<file path="src/rtl/cksum_fill_pkg.sv">
// Shared definitions for the checksum fill controller and its engine.
// Contents:
//   - bus widths and the halfword byte-select constants
//   - state encodings for the controller FSM and the checksum engine FSM
//   - ones_add(): 16-bit one's-complement addition with end-around carry
package cksum_fill_pkg;

    localparam int ADDR_W = 32;
    localparam int DATA_W = 32;

    // Byte enables for a halfword inside a 32-bit word. The halfword at
    // address%4 == 0 is carried in data[31:16]; at address%4 == 2 it is
    // carried in data[15:0].
    localparam logic [3:0] SEL_HI = 4'b1100;
    localparam logic [3:0] SEL_LO = 4'b0011;

    typedef enum logic [2:0] {
        FILL_IDLE,
        FILL_CLEAR,
        FILL_KICK,
        FILL_WAIT,
        FILL_WRITE,
        FILL_DONE
    } fill_state_t;

    typedef enum logic [1:0] {
        ENG_IDLE,
        ENG_RUN,
        ENG_DONE
    } eng_state_t;

    function automatic logic [15:0] ones_add(input logic [15:0] a, input logic [15:0] b);
        logic [16:0] s;
        s = {1'b0, a} + {1'b0, b};
        // Folding the carry back in cannot overflow again (max 0xFFFE + 1).
        return s[15:0] + {15'd0, s[16]};
    endfunction

endpackage

</file>
<file path="src/rtl/cksum_fill_if.sv">
// SRAM master port bundle.
//   sram_ce_o    chip enable
//   sram_we_o    write enable
//   sram_addr_o  byte address
//   sram_sel_o   byte enables (bit 3 = data[31:24] = lowest byte address)
//   sram_data_o  write data
//   sram_data_i  read data, valid one cycle after the address
// master: the controller side; slave: the memory side.
interface cksum_fill_if;
    import cksum_fill_pkg::*;

    logic              sram_ce_o;
    logic              sram_we_o;
    logic [ADDR_W-1:0] sram_addr_o;
    logic [3:0]        sram_sel_o;
    logic [DATA_W-1:0] sram_data_o;
    logic [DATA_W-1:0] sram_data_i;

    modport master (
        output sram_ce_o, sram_we_o, sram_addr_o, sram_sel_o, sram_data_o,
        input  sram_data_i
    );

    modport slave (
        input  sram_ce_o, sram_we_o, sram_addr_o, sram_sel_o, sram_data_o,
        output sram_data_i
    );

endinterface

</file>
<file path="src/rtl/cksum_fill_cksum.sv">
// Checksum engine: reads i_len bytes starting at i_addr as 16-bit halfwords
// and returns the one's complement of their one's-complement sum.
// Ports:
//   clk, rst        clock, synchronous active-high reset
//   i_start         level request; the engine returns to idle only after it drops
//   i_addr, i_len   even start address, even nonzero byte length
//   o_ready         result valid; stays high until the next run is accepted
//   o_cksum         16-bit result
//   o_sram_*        read-only SRAM master port
//   i_sram_data     SRAM read data, one cycle after the address
module cksum_fill_cksum
    import cksum_fill_pkg::*;
(
    input  logic              clk,
    input  logic              rst,
    input  logic              i_start,
    input  logic [ADDR_W-1:0] i_addr,
    input  logic [31:0]       i_len,
    output logic              o_ready,
    output logic [15:0]       o_cksum,
    output logic              o_sram_ce,
    output logic              o_sram_we,
    output logic [ADDR_W-1:0] o_sram_addr,
    output logic [3:0]        o_sram_sel,
    output logic [DATA_W-1:0] o_sram_data,
    input  logic [DATA_W-1:0] i_sram_data
);

    eng_state_t        r_state;
    eng_state_t        w_state_next;
    logic [ADDR_W-1:0] r_addr;
    logic [31:0]       r_cnt;       // halfwords still to be issued
    logic              r_pend_v;    // a read was issued last cycle
    logic              r_pend_hi;   // that read targets data[31:16]
    logic [15:0]       r_sum;
    logic              r_ready;
    logic [15:0]       r_result;
    logic              w_issue;
    logic [15:0]       w_half;

    assign w_issue = (r_state == ENG_RUN) && (r_cnt != 32'd0);
    assign w_half  = r_pend_hi ? i_sram_data[31:16] : i_sram_data[15:0];

    always_comb begin
        w_state_next = r_state;
        case (r_state)
            ENG_IDLE: if (i_start) w_state_next = ENG_RUN;
            ENG_RUN:  if (r_cnt == 32'd0 && !r_pend_v) w_state_next = ENG_DONE;
            ENG_DONE: if (!i_start) w_state_next = ENG_IDLE;
            default:  w_state_next = ENG_IDLE;
        endcase
    end

    always_ff @(posedge clk) begin
        if (rst) begin
            r_state   <= ENG_IDLE;
            r_addr    <= '0;
            r_cnt     <= '0;
            r_pend_v  <= 1'b0;
            r_pend_hi <= 1'b0;
            r_sum     <= '0;
            r_ready   <= 1'b0;
            r_result  <= '0;
        end else begin
            r_state <= w_state_next;
            case (r_state)
                ENG_IDLE: begin
                    if (i_start) begin
                        r_addr   <= i_addr;
                        r_cnt    <= i_len >> 1;
                        r_sum    <= '0;
                        r_pend_v <= 1'b0;
                        r_ready  <= 1'b0;
                    end
                end
                ENG_RUN: begin
                    // One halfword issued per cycle; its data is folded in
                    // the following cycle.
                    r_pend_v  <= w_issue;
                    r_pend_hi <= ~r_addr[1];
                    if (w_issue) begin
                        r_addr <= r_addr + 32'd2;
                        r_cnt  <= r_cnt - 32'd1;
                    end
                    if (r_pend_v) r_sum <= ones_add(r_sum, w_half);
                    if (w_state_next == ENG_DONE) begin
                        r_ready  <= 1'b1;
                        r_result <= ~r_sum;
                    end
                end
                default: ;
            endcase
        end
    end

    assign o_ready     = r_ready;
    assign o_cksum     = r_result;
    assign o_sram_ce   = w_issue;
    assign o_sram_we   = 1'b0;
    assign o_sram_addr = r_addr & ~32'd3;
    assign o_sram_sel  = 4'b1111;
    assign o_sram_data = '0;

endmodule

</file>
<file path="src/rtl/cksum_fill.sv">
// Checksum fill controller. Generate mode zeroes the header's checksum
// field, runs the engine over the header and writes the result into the
// field. Verify mode runs the engine and reports whether the result is 0.
// Ports:
//   clk, rst      clock, asynchronous active-low reset
//   start_i       level request, held until done_o, then dropped
//   mode_i        0 = generate, 1 = verify (sampled with start_i in IDLE)
//   hdr_addr_i    header byte address (even)
//   hdr_len_i     header length in bytes (even, nonzero)
//   cks_off_i     checksum field offset inside the header (even)
//   sram          SRAM master port, shared between this block and the engine
//   done_o        finished; held until start_i drops
//   err_o         bad arguments (valid with done_o)
//   ok_o          verify result valid (valid with done_o)
//   cksum_o       engine result (held after the run)
module cksum_fill
    import cksum_fill_pkg::*;
(
    input  logic              clk,
    input  logic              rst,
    input  logic              start_i,
    input  logic              mode_i,
    input  logic [ADDR_W-1:0] hdr_addr_i,
    input  logic [31:0]       hdr_len_i,
    input  logic [31:0]       cks_off_i,
    cksum_fill_if.master      sram,
    output logic              done_o,
    output logic              err_o,
    output logic              ok_o,
    output logic [15:0]       cksum_o
);

    fill_state_t       r_state;
    fill_state_t       w_state_next;
    logic              r_mode;
    logic [ADDR_W-1:0] r_hdr_addr;
    logic [31:0]       r_hdr_len;
    logic [ADDR_W-1:0] r_field_addr;
    logic              r_done;
    logic              r_err;
    logic              r_ok;
    logic [15:0]       r_cksum;

    logic              w_arg_err;
    logic [ADDR_W-1:0] w_field_word;
    logic [3:0]        w_field_sel;

    logic              w_eng_start;
    logic              w_eng_ready;
    logic [15:0]       w_eng_cksum;
    logic              w_eng_ce;
    logic              w_eng_we;
    logic [ADDR_W-1:0] w_eng_addr;
    logic [3:0]        w_eng_sel;
    logic [DATA_W-1:0] w_eng_data;

    logic              w_ce;
    logic              w_we;
    logic [ADDR_W-1:0] w_addr;
    logic [3:0]        w_sel;
    logic [DATA_W-1:0] w_data;

    // 33-bit compare so a huge cks_off_i cannot wrap past the length check.
    assign w_arg_err = hdr_addr_i[0] | hdr_len_i[0] | cks_off_i[0] |
                       (hdr_len_i == 32'd0) |
                       (({1'b0, cks_off_i} + 33'd2) > {1'b0, hdr_len_i});

    assign w_field_word = r_field_addr & ~32'd3;
    assign w_field_sel  = r_field_addr[1] ? SEL_LO : SEL_HI;

    // Start stays low outside KICK/WAIT, which gives the engine the idle
    // cycle it needs to leave its done state between runs.
    assign w_eng_start = (r_state == FILL_KICK) || (r_state == FILL_WAIT);

    cksum_fill_cksum u_cksum (
        .clk         (clk),
        .rst         (~rst),
        .i_start     (w_eng_start),
        .i_addr      (r_hdr_addr),
        .i_len       (r_hdr_len),
        .o_ready     (w_eng_ready),
        .o_cksum     (w_eng_cksum),
        .o_sram_ce   (w_eng_ce),
        .o_sram_we   (w_eng_we),
        .o_sram_addr (w_eng_addr),
        .o_sram_sel  (w_eng_sel),
        .o_sram_data (w_eng_data),
        .i_sram_data (sram.sram_data_i)
    );

    always_comb begin
        w_state_next = r_state;
        case (r_state)
            FILL_IDLE: begin
                if (start_i) begin
                    if (w_arg_err)   w_state_next = FILL_DONE;
                    else if (mode_i) w_state_next = FILL_KICK;
                    else             w_state_next = FILL_CLEAR;
                end
            end
            FILL_CLEAR: w_state_next = FILL_KICK;
            // Engine ready is not looked at in KICK: it may still be high
            // from the previous run.
            FILL_KICK:  w_state_next = FILL_WAIT;
            FILL_WAIT: begin
                if (w_eng_ready) w_state_next = r_mode ? FILL_DONE : FILL_WRITE;
            end
            FILL_WRITE: w_state_next = FILL_DONE;
            FILL_DONE:  if (!start_i) w_state_next = FILL_IDLE;
            default:    w_state_next = FILL_IDLE;
        endcase
    end

    always_ff @(posedge clk or negedge rst) begin
        if (!rst) begin
            r_state      <= FILL_IDLE;
            r_mode       <= 1'b0;
            r_hdr_addr   <= '0;
            r_hdr_len    <= '0;
            r_field_addr <= '0;
            r_done       <= 1'b0;
            r_err        <= 1'b0;
            r_ok         <= 1'b0;
            r_cksum      <= '0;
        end else begin
            r_state <= w_state_next;
            case (r_state)
                FILL_IDLE: begin
                    if (start_i) begin
                        r_mode       <= mode_i;
                        r_hdr_addr   <= hdr_addr_i;
                        r_hdr_len    <= hdr_len_i;
                        r_field_addr <= hdr_addr_i + cks_off_i;
                        if (w_arg_err) begin
                            r_err  <= 1'b1;
                            r_done <= 1'b1;
                        end
                    end
                end
                FILL_WAIT: begin
                    if (w_eng_ready) begin
                        r_cksum <= w_eng_cksum;
                        if (r_mode) begin
                            r_ok   <= (w_eng_cksum == 16'h0000);
                            r_done <= 1'b1;
                        end
                    end
                end
                FILL_WRITE: r_done <= 1'b1;
                FILL_DONE: begin
                    if (!start_i) begin
                        r_done <= 1'b0;
                        r_err  <= 1'b0;
                        r_ok   <= 1'b0;
                    end
                end
                default: ;
            endcase
        end
    end

    // Port ownership is decided purely by state, so the two masters never
    // overlap and reset forces the port idle immediately.
    always_comb begin
        w_ce   = 1'b0;
        w_we   = 1'b0;
        w_addr = '0;
        w_sel  = '0;
        w_data = '0;
        case (r_state)
            FILL_CLEAR: begin
                w_ce   = 1'b1;
                w_we   = 1'b1;
                w_addr = w_field_word;
                w_sel  = w_field_sel;
            end
            FILL_WRITE: begin
                w_ce   = 1'b1;
                w_we   = 1'b1;
                w_addr = w_field_word;
                w_sel  = w_field_sel;
                w_data = r_field_addr[1] ? {16'h0000, r_cksum} : {r_cksum, 16'h0000};
            end
            FILL_KICK, FILL_WAIT: begin
                w_ce   = w_eng_ce;
                w_we   = w_eng_we;
                w_addr = w_eng_addr;
                w_sel  = w_eng_sel;
                w_data = w_eng_data;
            end
            default: ;
        endcase
    end

    assign sram.sram_ce_o   = w_ce;
    assign sram.sram_we_o   = w_we;
    assign sram.sram_addr_o = w_addr;
    assign sram.sram_sel_o  = w_sel;
    assign sram.sram_data_o = w_data;

    assign done_o  = r_done;
    assign err_o   = r_err;
    assign ok_o    = r_ok;
    assign cksum_o = r_cksum;

endmodule

</file>
<file path="src/flat_wrapper.sv">
// flat-port wrapper written by rule: the top's interface ports become plain ports
module cksum_fill_flat import cksum_fill_pkg::*;
  (clk, rst, start_i, mode_i, hdr_addr_i, hdr_len_i, cks_off_i, done_o, err_o, ok_o, cksum_o, sram_sram_ce_o, sram_sram_we_o, sram_sram_addr_o, sram_sram_sel_o, sram_sram_data_o, sram_sram_data_i);
  cksum_fill_if sram_i ();
  input  logic clk;
  input  logic rst;
  input  logic start_i;
  input  logic mode_i;
  input  logic [ADDR_W-1:0] hdr_addr_i;
  input  logic [31:0] hdr_len_i;
  input  logic [31:0] cks_off_i;
  output logic done_o;
  output logic err_o;
  output logic ok_o;
  output logic [15:0] cksum_o;
  output wire logic [$bits(sram_i.sram_ce_o)-1:0] sram_sram_ce_o;
  output wire logic [$bits(sram_i.sram_we_o)-1:0] sram_sram_we_o;
  output wire logic [$bits(sram_i.sram_addr_o)-1:0] sram_sram_addr_o;
  output wire logic [$bits(sram_i.sram_sel_o)-1:0] sram_sram_sel_o;
  output wire logic [$bits(sram_i.sram_data_o)-1:0] sram_sram_data_o;
  input wire logic [$bits(sram_i.sram_data_i)-1:0] sram_sram_data_i;
  assign sram_sram_ce_o = sram_i.sram_ce_o;
  assign sram_sram_we_o = sram_i.sram_we_o;
  assign sram_sram_addr_o = sram_i.sram_addr_o;
  assign sram_sram_sel_o = sram_i.sram_sel_o;
  assign sram_sram_data_o = sram_i.sram_data_o;
  assign sram_i.sram_data_i = sram_sram_data_i;
  cksum_fill u_core (.clk(clk), .rst(rst), .start_i(start_i), .mode_i(mode_i), .hdr_addr_i(hdr_addr_i), .hdr_len_i(hdr_len_i), .cks_off_i(cks_off_i), .sram(sram_i), .done_o(done_o), .err_o(err_o), .ok_o(ok_o), .cksum_o(cksum_o));
endmodule
</file>
<file path="config.mk">
export PLATFORM = asap7
export DESIGN_NAME = cksum_fill_flat
export DESIGN_NICKNAME = d
export VERILOG_FILES = /design/src/rtl/cksum_fill_pkg.sv /design/src/rtl/cksum_fill_if.sv /design/src/rtl/cksum_fill_cksum.sv /design/src/rtl/cksum_fill.sv /design/src/flat_wrapper.sv
export SDC_FILE = /design/constraint.sdc
export NUM_CORES = 1
export LEC_CHECK = 0
export ABC_AREA = 1
export BUFFER_PORTS_ARGS = -buffer_cell BUFx2_ASAP7_75t_R
export CAP_MARGIN = 20
export CORE_ASPECT_RATIO = 0.5
export CORE_MARGIN = 1.5
export CORE_UTILIZATION = 35
export CORNER = BC
export DETAILED_ROUTE_END_ITERATION = 8
export PLACE_DENSITY = 0.63
export SKIP_LAST_GASP = 1
export SYNTH_ARGS = -nofsm -noshare
export SYNTH_HDL_FRONTEND = slang
export SYNTH_SLANG_ARGS = --single-unit
</file>
<file path="constraint.sdc">
# times in ps, capacitances in fF
create_clock -name clk -period 410 [get_ports clk]
set_clock_uncertainty 5 [all_clocks]
set_input_delay 41 -clock clk [delete_from_list [all_inputs] [get_ports clk]]
set_output_delay 41 -clock clk [all_outputs]
set_load 2 [all_outputs]
</file>
# Yosys cells after proc, flatten, opt, wreduce, memory -nomap -nowiden
# Cells that the tools add are included.
# word_totals
elab_cells,116
register_bits,220
inputBits,132
# classes
order_cmp,1
muxes,42
addsub,6
n_reduce_logical,27
eq_ne,17
n_bitwise,6
# ops
cell,n
two-way mux 32 bit,6
case mux 32 bit (2 select lines),3
zero test 32 bit,2
two-way mux 16 bit,3
"adder 32 x 2 -> 33 bit, second input constant",1
> comparator 33 x 32 -> 1 bit,1
"adder 32 x 2 -> 32 bit, second input constant",1
adder 32 bit,1
case mux 16 bit (2 select lines),1
nonzero test 32 bit,1
"subtractor 32 x 1 -> 32 bit, second input constant",1
case mux 3 bit (6 select lines),1
adder 16 x 16 -> 17 bit,1
adder 16 x 1 -> 16 bit,1
zero test 16 bit,1
NOT 16 bit,1
two-way mux 3 bit,4
"!= test 2 bit, second input constant",6
AND reduction 3 bit,4
two-way mux 1 bit,11
case mux 1 bit (2 select lines),5
two-way mux 2 bit,4
case mux 4 bit (2 select lines),1
AND reduction 2 bit,4
21 further kinds,34

# Longest topological paths before layout
# Gate-level depths: netlist of run 1.
# depth
word_depth,7
depth_mapped,21

# Hierarchy
# Synthesis of run 1 repeated with hierarchy kept, for this count alone.
# unflattened
hier_cells,2551
hier_area_um2,291.877
# by_module_without_submodules
mod,cells_each,n_inst,area_each_um2
cksum_fill,1290,1,153.105
cksum_fill_cksum,1261,1,138.772

# Least setup slack after synthesis of run 1
# Ideal clock, no wire load.
# synth_timing
kind,reg2reg
from,register u_core.u_cksum.r_pend_hi
to,register u_core.u_cksum.r_sum[10]
synth_period_minus_slack_ps,365.6
stages_incl_launch_ff,20
setup_slack_ps,44.4
setup_ps,11.6
arrival_ps,349.0
path_buffers,2
path_cell_list,DFFHQNx1 > BUFx6f > BUFx6f > AND2x2 > AOI21x1 > OR2x2 > FAx1 > INVx1 > FAx1 > INVx1 > OAI21x1 > AND2x2 > AOI21x1 > XOR2x2 > INVx1 > NOR2x1 > AND4x2 > NOR2x1 > NAND2x1 > AOI21x1
# synth_via
elab_chain_cells,5
# synth_lines
element,line,source
"start, declared",cksum_fill_cksum.sv:34,logic r_pend_hi;
"start signal, assigned",cksum_fill_cksum.sv:80,r_pend_hi <= ~r_addr[1];
two-way mux 16 bit,cksum_fill_cksum.sv:42,assign w_half = r_pend_hi ? i_sram_data[31:16] : i_sram_data[15:0];
adder 16 x 16 -> 17 bit,cksum_fill_pkg.sv:34,"s = {1'b0, a} + {1'b0, b};"
adder 16 x 1 -> 16 bit,cksum_fill_pkg.sv:36,"return s[15:0] + {15'd0, s[16]};"
two-way mux 16 bit,cksum_fill_cksum.sv:85,"if (r_pend_v) r_sum <= ones_add(r_sum, w_half);"
case mux 16 bit (2 select lines),cksum_fill_cksum.sv:66,case (r_state)
"end signal, assigned",cksum_fill_cksum.sv:85,
"end, declared",cksum_fill_cksum.sv:35,logic [15:0] r_sum;
# No other way between the ends. The select of a mux whose other input is x is not followed.
# A chain may end at the register's enable or synchronous reset.

# Worst setup path in the final report of run 1
# layout_timing
from,register u_core.u_cksum.r_state[1]
to,output sram_sram_ce_o
# layout_via
elab_chain_cells,3
# layout_lines
element,line,source
"start, declared",cksum_fill_cksum.sv:29,eng_state_t r_state;
"start signal, assigned",cksum_fill_cksum.sv:65,r_state <= w_state_next;
equality test 2 x 1 -> 1 bit,cksum_fill_cksum.sv:41,assign w_issue = (r_state == ENG_RUN) && (r_cnt != 32'd0);
logical AND 1 bit,cksum_fill_cksum.sv:41,
case mux 1 bit (2 select lines),cksum_fill.sv:170,case (r_state)
"end, declared",flat_wrapper.sv:16,output wire logic [$bits(sram_i.sram_ce_o)-1:0] sram_sram_ce_o;
# No other way between the ends.

==> results of run 1 <==
## logic make-up (layout without fill, tap and decap cells)
kind of cell / Yosys count / after routing / synth area share (%)
other: 2 / 118 / 0.0319
AO/OA/AOI/OAI: 684 / 684 / 26.5
AND/OR/NAND/NOR: 827 / 827 / 30.2
flip-flops: 216 / 216 / 26.6
buffers and inverters: 470 / 666 / 9.11
adder cells (fa/ha/maj): 12 / 12 / 0.653
XOR/XNOR: 116 / 116 / 6.78
## worst min-delay path by stage
stage | endpoint | slack (ps) | cells after the start
after global routing | u_core.r_hdr_addr[23] | 0.09 | 3
after floorplan | u_core.cksum_o[0] | 19 | 0
after global placement | u_core.r_field_addr[22] | 34 | 1
after detailed placement | u_core.r_field_addr[22] | 34 | 1
after CTS | u_core.r_hdr_addr[13] | 0.2 | 3
final | u_core.r_hdr_len[22] | 0.4 | 3
## worst register-to-register path, delay by kind of cell, from the launching register on
kind                   cells  stage delay, ps
and+or+nand+nor            3             103
DFF                        1              40
AOI/OAI and AO/OA          1              35
buffers and inverters      4             198
## Yosys cell counts (all sizes together)
master / count
AOI22: 8
XOR2: 96
DFFASRHQN: 116
FA: 3
OR2: 7
NAND2: 231
OR5: 1
AND5: 8
OA211: 2
NOR3: 26
OA22: 4
TIEHI: 1
OR4: 8
INV: 358
TIELO: 1
DFFHQN: 100
NAND3: 56
AOI21: 186
NOR2: 275
AND2: 105
AO22: 10
OR3: 4
AOI211: 9
AO21: 231
BUF: 112
AO32: 31
AND3: 92
OAI21: 110
AND4: 14
XNOR2: 20
OA21: 90
AO221: 3
MAJ: 9
## metal layers
metal / vias up / wire (um) / track usage, %
M7: - / 5 / 0.0570
M6: 2 / 0 / 0
M5: 2 / 423 / 3.10
M4: 243 / 491 / 1.03
M3: 1039 / 3400 / 17.1
M2: 11400 / 2700 / 19.6
M1: 8035 / - / -
## power groups by stage
stage          clock network (mW)  registers, mW  logic (mW)
2_1_floorplan                   0           1.47        2.46
3_3_place_gp                    0           1.52        2.78
3_5_place_dp                    0           1.52        2.80
4_1_cts                     0.606           1.50        2.81
5_1_grt                     0.627           1.52        2.95
6_report                    0.601           1.50        2.83
## sequential cells by signal, summed over array words and instances (netlist names)
register	cells
u_core.u_cksum.r_addr	31
u_core.err_o	1
u_core.u_cksum.o_cksum	16
u_core.u_cksum.o_ready	1
u_core.cksum_o	16
u_core.r_mode	1
u_core.u_cksum.r_pend_hi	1
u_core.r_hdr_addr	31
u_core.u_cksum.r_cnt	32
u_core.r_hdr_len	31
u_core.r_field_addr	31
u_core.u_cksum.r_state	2
u_core.u_cksum.r_pend_v	1
u_core.done_o	1
u_core.u_cksum.r_sum	16
u_core.r_state	3
u_core.ok_o	1
## layout make-up
class | instances | area, um^2
clock buffers | 19 | 4.53
clock inverters | 2 | 0.190
fillers | 3892 | 467
inverters | 358 | 15.9
multi-input cells | 1639 | 176
flip-flops and latches | 216 | 73.1
well taps | 181 | 5.28
tie cells | 118 | 5.16
repair buffers | 287 | 21.7
## stage by stage
stage                     cells  instance area [um^2]  hold WS [ps]  setup slack (ps)  power (mW)
after CTS                  2815                   302         0.176              28.8        4.92
after global placement     2755                   294          34.2              44.2        4.30
after detailed placement   2755                   294          34.5              41.1        4.32
final                      2820                   302         0.389              5.31        4.93
after global routing       2820                   302        0.0854             0.465        5.09
after floorplan            2443                   280          19.1              44.4        3.93
## timing repair
item / in CTS / in global routing
hold endpoints to repair: 45 / 8
hold buffers: 39 / 5
setup endpoints to repair: 0 / 29
gates resized for setup: 0 / 2
==> results.sh, run 1 <==
export IMPL_critPathMaxStageDelay_ps=73
export IMPL_cp_top_family="buffers and inverters"
export IMPL_rsz0062_at_grt="false"
export IMPL_p_comb_share_pct=57.4
export IMPL_vias=20700
export IMPL_clock_latency_ps=64
export IMPL_cts_root_buf="BUFx8"
export IMPL_drive_gt1_share_pct=27.1
export IMPL_cp_num_buf_inv=4
export IMPL_slew_headroom_pct=20.6
export IMPL_seq_power_share_pct=30.5
export IMPL_drc_errors=0
export IMPL_cts_tree="done"
export IMPL_routed_wl_um=7020
export IMPL_ant_nets=0
export IMPL_power_share_clock_pct=12.2
export IMPL_avgSynthCellArea_um2=0.118
export IMPL_io_pins=221
export IMPL_power_density_nw_per_um2=16300
export IMPL_area_growth_pct=10.1
export IMPL_hold_viol=0
export IMPL_grt_max_degree=83
export IMPL_finalCritPeriodShare_pct=98.7
export IMPL_r2r_end="u_core.u_cksum.r_cnt[4]"
export IMPL_die_h_um=22.8
export IMPL_hold_start="hdr_len_i[22]"
export IMPL_track_usage_pct=8.40
export IMPL_grt_pass1_vias=18600
export IMPL_num_antenna_cells=0
export IMPL_cp_max_fo=75
export IMPL_p_switching_mw=2.15
export IMPL_clk_path_buf_depth=3
export IMPL_ys_types=48
export IMPL_tightest_slew_ps=254
export IMPL_r2r_slack_ps=18
export IMPL_first_pass_iters=4
export IMPL_final_period_minus_worst_setup_slack_ps=405
export IMPL_gp_congestion=0.587
export IMPL_synth_top_area_share_pct=16.0
export IMPL_postCtsSetupRepairBufs=0
export IMPL_finalSetupTns_ps=0
export IMPL_outcome="complete, no violations"
export IMPL_route_detailed_vias_per_inst=7.34
export IMPL_reg2reg_from="u_core.u_cksum.r_state[1]"
export IMPL_synth_area_um2=275
export IMPL_required_ps=364
export IMPL_arrival_ps=359
export IMPL_endpoint_kind="output pin"
export IMPL_dieArea_um2=972
export IMPL_final_cell_mix="INVx1, BUFx2, NOR2x1"
export IMPL_start_util_pct=35.7
export IMPL_max_freq_mhz=2470
export IMPL_cts_buffers=13
export IMPL_ff2ff_path_depth=8
export IMPL_grt_pass1_wl_um=10500
export IMPL_max_cap_viol_count=0
export IMPL_path_cells="INVx1 > NOR2x2 > BUFx6f > INVx4 > NOR2x1 > AO21x1 > BUFx2"
export IMPL_finalSetupViolations=0
export IMPL_port_buffers=218
export IMPL_startpoint_type="flop"
export IMPL_syn_inst=2327
export IMPL_core_um2=769
export IMPL_nets=2768
export IMPL_critical_path_slowest_cell="INVx4"
export IMPL_overflow=0
export IMPL_rows=72
export IMPL_synth_top_area_cell="DFFASRHQNx1"
export IMPL_wl_per_cell_um=2.49
export IMPL_layout_commonest_cell="INVx1"
export IMPL_clock_sinks=216
export IMPL_hold_path_class="in -> reg"
export IMPL_peakVddDrop_mv=6.37
export IMPL_final_util_pct=39.3
export IMPL_dieWidth_um=42.6
export IMPL_synth_warning_count=1
export IMPL_initialDrtViolationCount=373
export IMPL_synth_seq_cells=216
export IMPL_path_class="reg -> out"
export IMPL_cts_max_level=1
export IMPL_path_clk_slew_ps=17
export IMPL_cp_num_cells=7
export IMPL_synth_area_leaders="DFFASRHQNx1, DFFHQNx1, NOR2x1"
export IMPL_dp_hpwl_um=5690
export IMPL_critPathLaunch="u_core.u_cksum.r_state[1]"
export IMPL_netSwitchingFraction_pct=43.6
export IMPL_slew_viol_final=0
export IMPL_yosysSeqAreaShare_pct=26.6
export IMPL_crit_path_end="sram_sram_ce_o"
export IMPL_intPower_mw=2.78
export IMPL_leakage_nw=174
Note: power is estimated with default switching activity, not from simulation.
==> inputs of run 2 (changes only) <==
--- a/config.mk
+++ b/config.mk
@@ -10,10 +10,11 @@
 export CAP_MARGIN = 20
 export CORE_ASPECT_RATIO = 0.5
 export CORE_MARGIN = 1.5
-export CORE_UTILIZATION = 35
+export CORE_UTILIZATION = 55
 export CORNER = BC
+export CTS_CLUSTER_DIAMETER = 10
 export DETAILED_ROUTE_END_ITERATION = 8
-export PLACE_DENSITY = 0.63
+export PLACE_DENSITY = 0.86
 export SKIP_LAST_GASP = 1
 export SYNTH_ARGS = -nofsm -noshare
 export SYNTH_HDL_FRONTEND = slang
==> results.sh, run 2 (synthesis gave the netlist of run 1 again) <==
export IMPL_layout_commonest_cell="INVx1"
export IMPL_reg2reg_from="u_core.u_cksum.r_cnt[1]"
export IMPL_port_buffers=218
export IMPL_largest_reg_flops=32
export IMPL_overflow=0
export IMPL_netSwitchingFraction_pct=43.4
export IMPL_clock_latency_ps=63
export IMPL_cts_buffers=13
export IMPL_clk_path_buf_depth=3
export IMPL_endpoint_kind="flop"
export IMPL_power_density_nw_per_um2=16300
export IMPL_rsz0062_at_grt="false"
export IMPL_grt_max_degree=122
export IMPL_power_share_clock_pct=12.0
export IMPL_ant_nets=0
export IMPL_required_ps=462
export IMPL_critical_path_slowest_cell="AND2x2"
export IMPL_largest_register="u_core.u_cksum.r_cnt"
export IMPL_finalCritPeriodShare_pct=93.6
export IMPL_grt_pass1_vias=19000
export IMPL_m4_usage_pct=1.74
export IMPL_finalSetupViolations=0
export IMPL_tightest_slew_ps=235
export IMPL_use_m3_pct=24.9
export IMPL_slew_headroom_pct=26.5
export IMPL_postCtsSetupRepairBufs=0
export IMPL_dieArea_um2=650
export IMPL_hold_buffers=45
export IMPL_dp_hpwl_um=5150
export IMPL_slew_viol_final=0
export IMPL_initialDrtViolationCount=469
export IMPL_clock_sinks=216
export IMPL_critPathMaxStageDelay_ps=50
export IMPL_first_pass_iters=4
export IMPL_gp_congestion=0.622
export IMPL_grt_busiest_layer="M2"
export IMPL_cp_max_fo=107
export IMPL_final_period_minus_worst_setup_slack_ps=384
export IMPL_startpoint_type="flop"
export IMPL_track_usage_pct=11.6
export IMPL_num_antenna_cells=0
export IMPL_leakage_nw=174
export IMPL_intPower_mw=2.79
export IMPL_max_freq_mhz=2610
export IMPL_route_detailed_vias_per_inst=7.52
export IMPL_max_cap_viol_count=0
export IMPL_cts_root_buf="BUFx8"
export IMPL_cts_max_level=1
export IMPL_final_cell_mix="INVx1, BUFx2, NOR2x1"
export IMPL_vias=20900
export IMPL_hold_path_class="in -> async"
export IMPL_grt_pass1_wl_um=9760
export IMPL_p_comb_share_pct=57.5
export IMPL_path_clk_slew_ps=20
export IMPL_grtUsagem2_pct=25.5
export IMPL_path_cells="AND3x2 > NAND3x1 > OR4x1 > NOR3x1 > NAND3x1 > NOR3x1 > NAND3x1 > NOR3x1 > OAI21x1 > BUFx24 > AND2x2 > NOR2x1"
export IMPL_wl_per_cell_um=2.31
export IMPL_r2r_end="u_core.u_cksum.r_cnt[4]"
export IMPL_drc_errors=0
export IMPL_core_um2=494
export IMPL_start_util_pct=55.6
export IMPL_hold_viol=0
export IMPL_peakVddDrop_mv=8.13
export IMPL_finalSetupTns_ps=0
export IMPL_dieWidth_um=34.6
export IMPL_area_growth_pct=9.92
export IMPL_cts_tree="done"
export IMPL_die_h_um=18.8
export IMPL_drive_gt1_share_pct=27.1
export IMPL_rows=58
export IMPL_path_class="reg -> reg"
export IMPL_final_util_pct=61.1
export IMPL_ctsResizeCount=0
export IMPL_seq_power_share_pct=30.5
export IMPL_ff2ff_path_depth=12
export IMPL_nets=2767
export IMPL_cp_top_family="simple AND/OR/NAND/NOR gates"
export IMPL_io_pins=221
export IMPL_routed_wl_um=6420
export IMPL_arrival_ps=436
export IMPL_p_switching_mw=2.14
export IMPL_r2r_slack_ps=26
export IMPL_cp_num_buf_inv=1
export IMPL_outcome="complete, no violations"
## run 2: area by class of cell
class | instances | area [um^2]
flip-flops and latches | 216 | 73.1
tie cells | 118 | 5.16
repair buffers | 286 | 21.8
fillers | 2526 | 192
multi-input cells | 1639 | 176
clock buffers | 19 | 4.36
clock inverters | 2 | 0.729
well taps | 146 | 4.26
inverters | 358 | 15.9
## run 2: worst max path at each step
stage                     depth (start not counted)  slack, ps                        to                      from
after global placement                           18         40  u_core.u_cksum.r_sum[15]  u_core.u_cksum.r_pend_hi
after global routing                             18         16   u_core.u_cksum.r_sum[7]  u_core.u_cksum.r_pend_hi
final                                            12         26   u_core.u_cksum.r_cnt[4]   u_core.u_cksum.r_cnt[1]
after CTS                                        18         36  u_core.u_cksum.r_sum[15]  u_core.u_cksum.r_pend_hi
after floorplan                                  19         44  u_core.u_cksum.r_sum[10]  u_core.u_cksum.r_pend_hi
after detailed placement                         18         32  u_core.u_cksum.r_sum[15]  u_core.u_cksum.r_pend_hi
## run 2: through the flow
stage          hold WS (ps)  setup slack [ps]  power (mW)  cell area [um^2]  instances
6_report              0.591              26.3        4.93               302       2784
5_1_grt               0.248              16.4        5.07               302       2784
4_1_cts              0.0174              36.3        4.89               301       2778
3_5_place_dp           34.6              32.3        4.30               293       2712
3_3_place_gp           34.1              39.7        4.26               293       2712
2_1_floorplan          19.1              44.4        3.93               280       2443
## run 2: worst min-delay path, delay by kind of cell
family	cells	cell delay, ps
buffers and inverters	3	51
## run 2: layer usage
metal  vias up  wire length [um]
M7           -                 0
M6           0                 0
M5           0               424
M4         292               761
M3        1437              3210
M2       11200              2030
M1        8033                 -
## run 2: power groups by stage
stage | Combinational [mW] | Clock [mW] | Sequential, mW
after detailed placement | 2.78 | 0 | 1.52
after floorplan | 2.46 | 0 | 1.47
after global routing | 2.94 | 0.614 | 1.51
after CTS | 2.80 | 0.591 | 1.50
after global placement | 2.74 | 0 | 1.51
final | 2.84 | 0.591 | 1.50
==> inputs of run 3 (changes only) <==
==> constraint.sdc (replaced) <==
# times in ps, capacitances in fF
create_clock -name clk -period 495 [get_ports clk]
set_clock_uncertainty 5 [all_clocks]
set_input_delay 49.5 -clock clk [delete_from_list [all_inputs] [get_ports clk]]
set_output_delay 49.5 -clock clk [all_outputs]
set_load 2 [all_outputs]
==> results.sh, run 3 (synthesis gave the netlist of run 1 again) <==
export IMPL_cp_max_fo=11
export IMPL_nets=2739
export IMPL_initialDrtViolationCount=466
export IMPL_cp_top_family="simple AND/OR/NAND/NOR gates"
export IMPL_die_h_um=18.8
export IMPL_slew_viol_final=0
export IMPL_finalSetupTns_ps=0
export IMPL_vias=21000
export IMPL_ff2ff_path_depth=17
export IMPL_hold_path_class="in -> reg"
export IMPL_drc_errors=0
export IMPL_largest_reg_flops=32
export IMPL_drive_gt1_share_pct=26.3
export IMPL_ant_nets=0
export IMPL_path_class="reg -> reg"
export IMPL_grt_pass1_vias=19200
export IMPL_critPathMaxStageDelay_ps=69
export IMPL_cp_num_buf_inv=4
export IMPL_cts_root_buf="BUFx8"
export IMPL_dr_wl_m4_um=789
export IMPL_slew_headroom_pct=5.97
export IMPL_path_cells="INVx2 > AOI21x1 > OR2x2 > FAx1 > INVx1 > FAx1 > INVx1 > OAI21x1 > AND2x2 > AOI21x1 > XOR2x2 > INVx1 > NOR2x1 > AND4x2 > NOR2x1 > NAND2x1 > AOI21x1"
export IMPL_cts_buffers=13
export IMPL_area_growth_pct=9.16
export IMPL_place_area_um2=292
export IMPL_finalSetupViolations=0
export IMPL_start_util_pct=55.6
export IMPL_ctsResizeCount=0
export IMPL_leakage_nw=173
export IMPL_final_util_pct=60.7
export IMPL_final_period_minus_worst_setup_slack_ps=397
export IMPL_m2Wirelength_um=2040
export IMPL_power_density_nw_per_um2=13600
export IMPL_first_pass_iters=4
export IMPL_port_buffers=218
export IMPL_required_ps=547
export IMPL_grt_max_degree=130
export IMPL_rows=58
export IMPL_postCtsSetupRepairBufs=0
export IMPL_seq_area_um2=73.1
export IMPL_hold_buffers=29
export IMPL_clock_sinks=216
export IMPL_num_antenna_cells=0
export IMPL_outcome="complete, no violations"
export IMPL_overflow=0
export IMPL_dp_hpwl_um=5170
export IMPL_peakVddDrop_mv=7.42
export IMPL_routed_wl_um=6440
export IMPL_clock_latency_ps=64
export IMPL_core_um2=494
export IMPL_dieWidth_um=34.6
export IMPL_num_fill_cells=2529
export IMPL_route_detailed_vias_per_inst=7.62
export IMPL_finalCritPeriodShare_pct=80.2
export IMPL_place_ws_ps=93.3
export IMPL_final_cell_mix="INVx1, NOR2x1, BUFx2"
export IMPL_whs_path_depth=2
export IMPL_path_clk_slew_ps=17
export IMPL_multi_input_area_um2=176
export IMPL_rsz0062_at_grt="false"
export IMPL_arrival_ps=450
export IMPL_grt_pass1_wl_um=9830
export IMPL_cts_tree="done"
export IMPL_wl_per_cell_um=2.34
export IMPL_largest_register="u_core.u_cksum.r_cnt"
export IMPL_hold_viol=0
export IMPL_cp_num_cells=17
export IMPL_tightest_slew_ps=301
export IMPL_clk_path_buf_depth=3
export IMPL_layout_commonest_cell="INVx1"
export IMPL_track_usage_pct=11.7
export IMPL_io_pins=221
export IMPL_max_freq_mhz=2520
export IMPL_design_area_um2=300
export IMPL_dieArea_um2=650
export IMPL_max_cap_viol_count=0
export IMPL_m3WireLength_um=3170
export IMPL_cts_max_level=1
export IMPL_endpoint_kind="flop"
export IMPL_gp_congestion=0.640
export IMPL_postLayoutSetupSlackWorst_ps=97.8
export IMPL_critical_path_slowest_cell="DFFHQNx1"
export IMPL_startpoint_type="flop"
-- run 3: cell type report --
cell class | count | share of cell area (%)
timing repair buffer | 258 | 6.47
tie | 118 | 1.72
clock inverter | 3 | 0.272
multi-input combinational | 1639 | 58.9
sequential | 216 | 24.4
tap | 146 | 1.42
clock buffer | 18 | 1.52
inverter | 358 | 5.30
-- run 3: path summary, 6_finish.rpt --
path / from / endpoint / slack, ps
max in group asynchronous: rst / u_core.r_hdr_len[16] / 352
hold / removal: hdr_len_i[10] / u_core.r_hdr_len[10] / 0.7
hold reg to reg: u_core.r_field_addr[22] / u_core.r_field_addr[22] / 34
setup / recovery: u_core.u_cksum.r_pend_hi / u_core.u_cksum.r_sum[10] / 98
setup reg to reg: u_core.u_cksum.r_pend_hi / u_core.u_cksum.r_sum[10] / 98
min in group asynchronous: rst / u_core.r_state[2] / 3
-- run 3: report_power, final --
group / total (mW) / internal, mW / leakage [nW] / switching (mW)
logic: 2.32 / 1.01 / 138 / 1.31
registers: 1.25 / 1.03 / 29.4 / 0.217
clock network: 0.516 / 0.264 / 4.90 / 0.252
total: 4.09 / 2.31 / 173 / 1.78
-- run 3: routing by layer --
layer  vias to the layer above  track usage [%]
M4                         281             1.78
M3                        1507             24.8
M6                           0                0
M5                           4             4.19
M1                        7977                -
M2                       11200             26.1
M7                           -                0
-- run 3: metrics by stage --
step	power, mW	hold slack (ps)	instances
3_3_place_gp	3.52	33.2	2705
4_1_cts	4.06	0.368	2756
6_report	4.09	0.737	2756
5_1_grt	4.21	0.0232	2756
2_1_floorplan	3.25	27.6	2443
3_5_place_dp	3.55	33.4	2706
-- run 3: worst reg2reg max path: stages (launching register included) --
cell and delay (ps):
DFFHQNx1 69, INVx2 35, AOI21x1 17, OR2x2 21
FAx1 21, INVx1 18, FAx1 19, INVx1 15
OAI21x1 16, AND2x2 19, AOI21x1 8, XOR2x2 29
INVx1 8, NOR2x1 22, AND4x2 39, NOR2x1 11
NAND2x1 13, AOI21x1 8
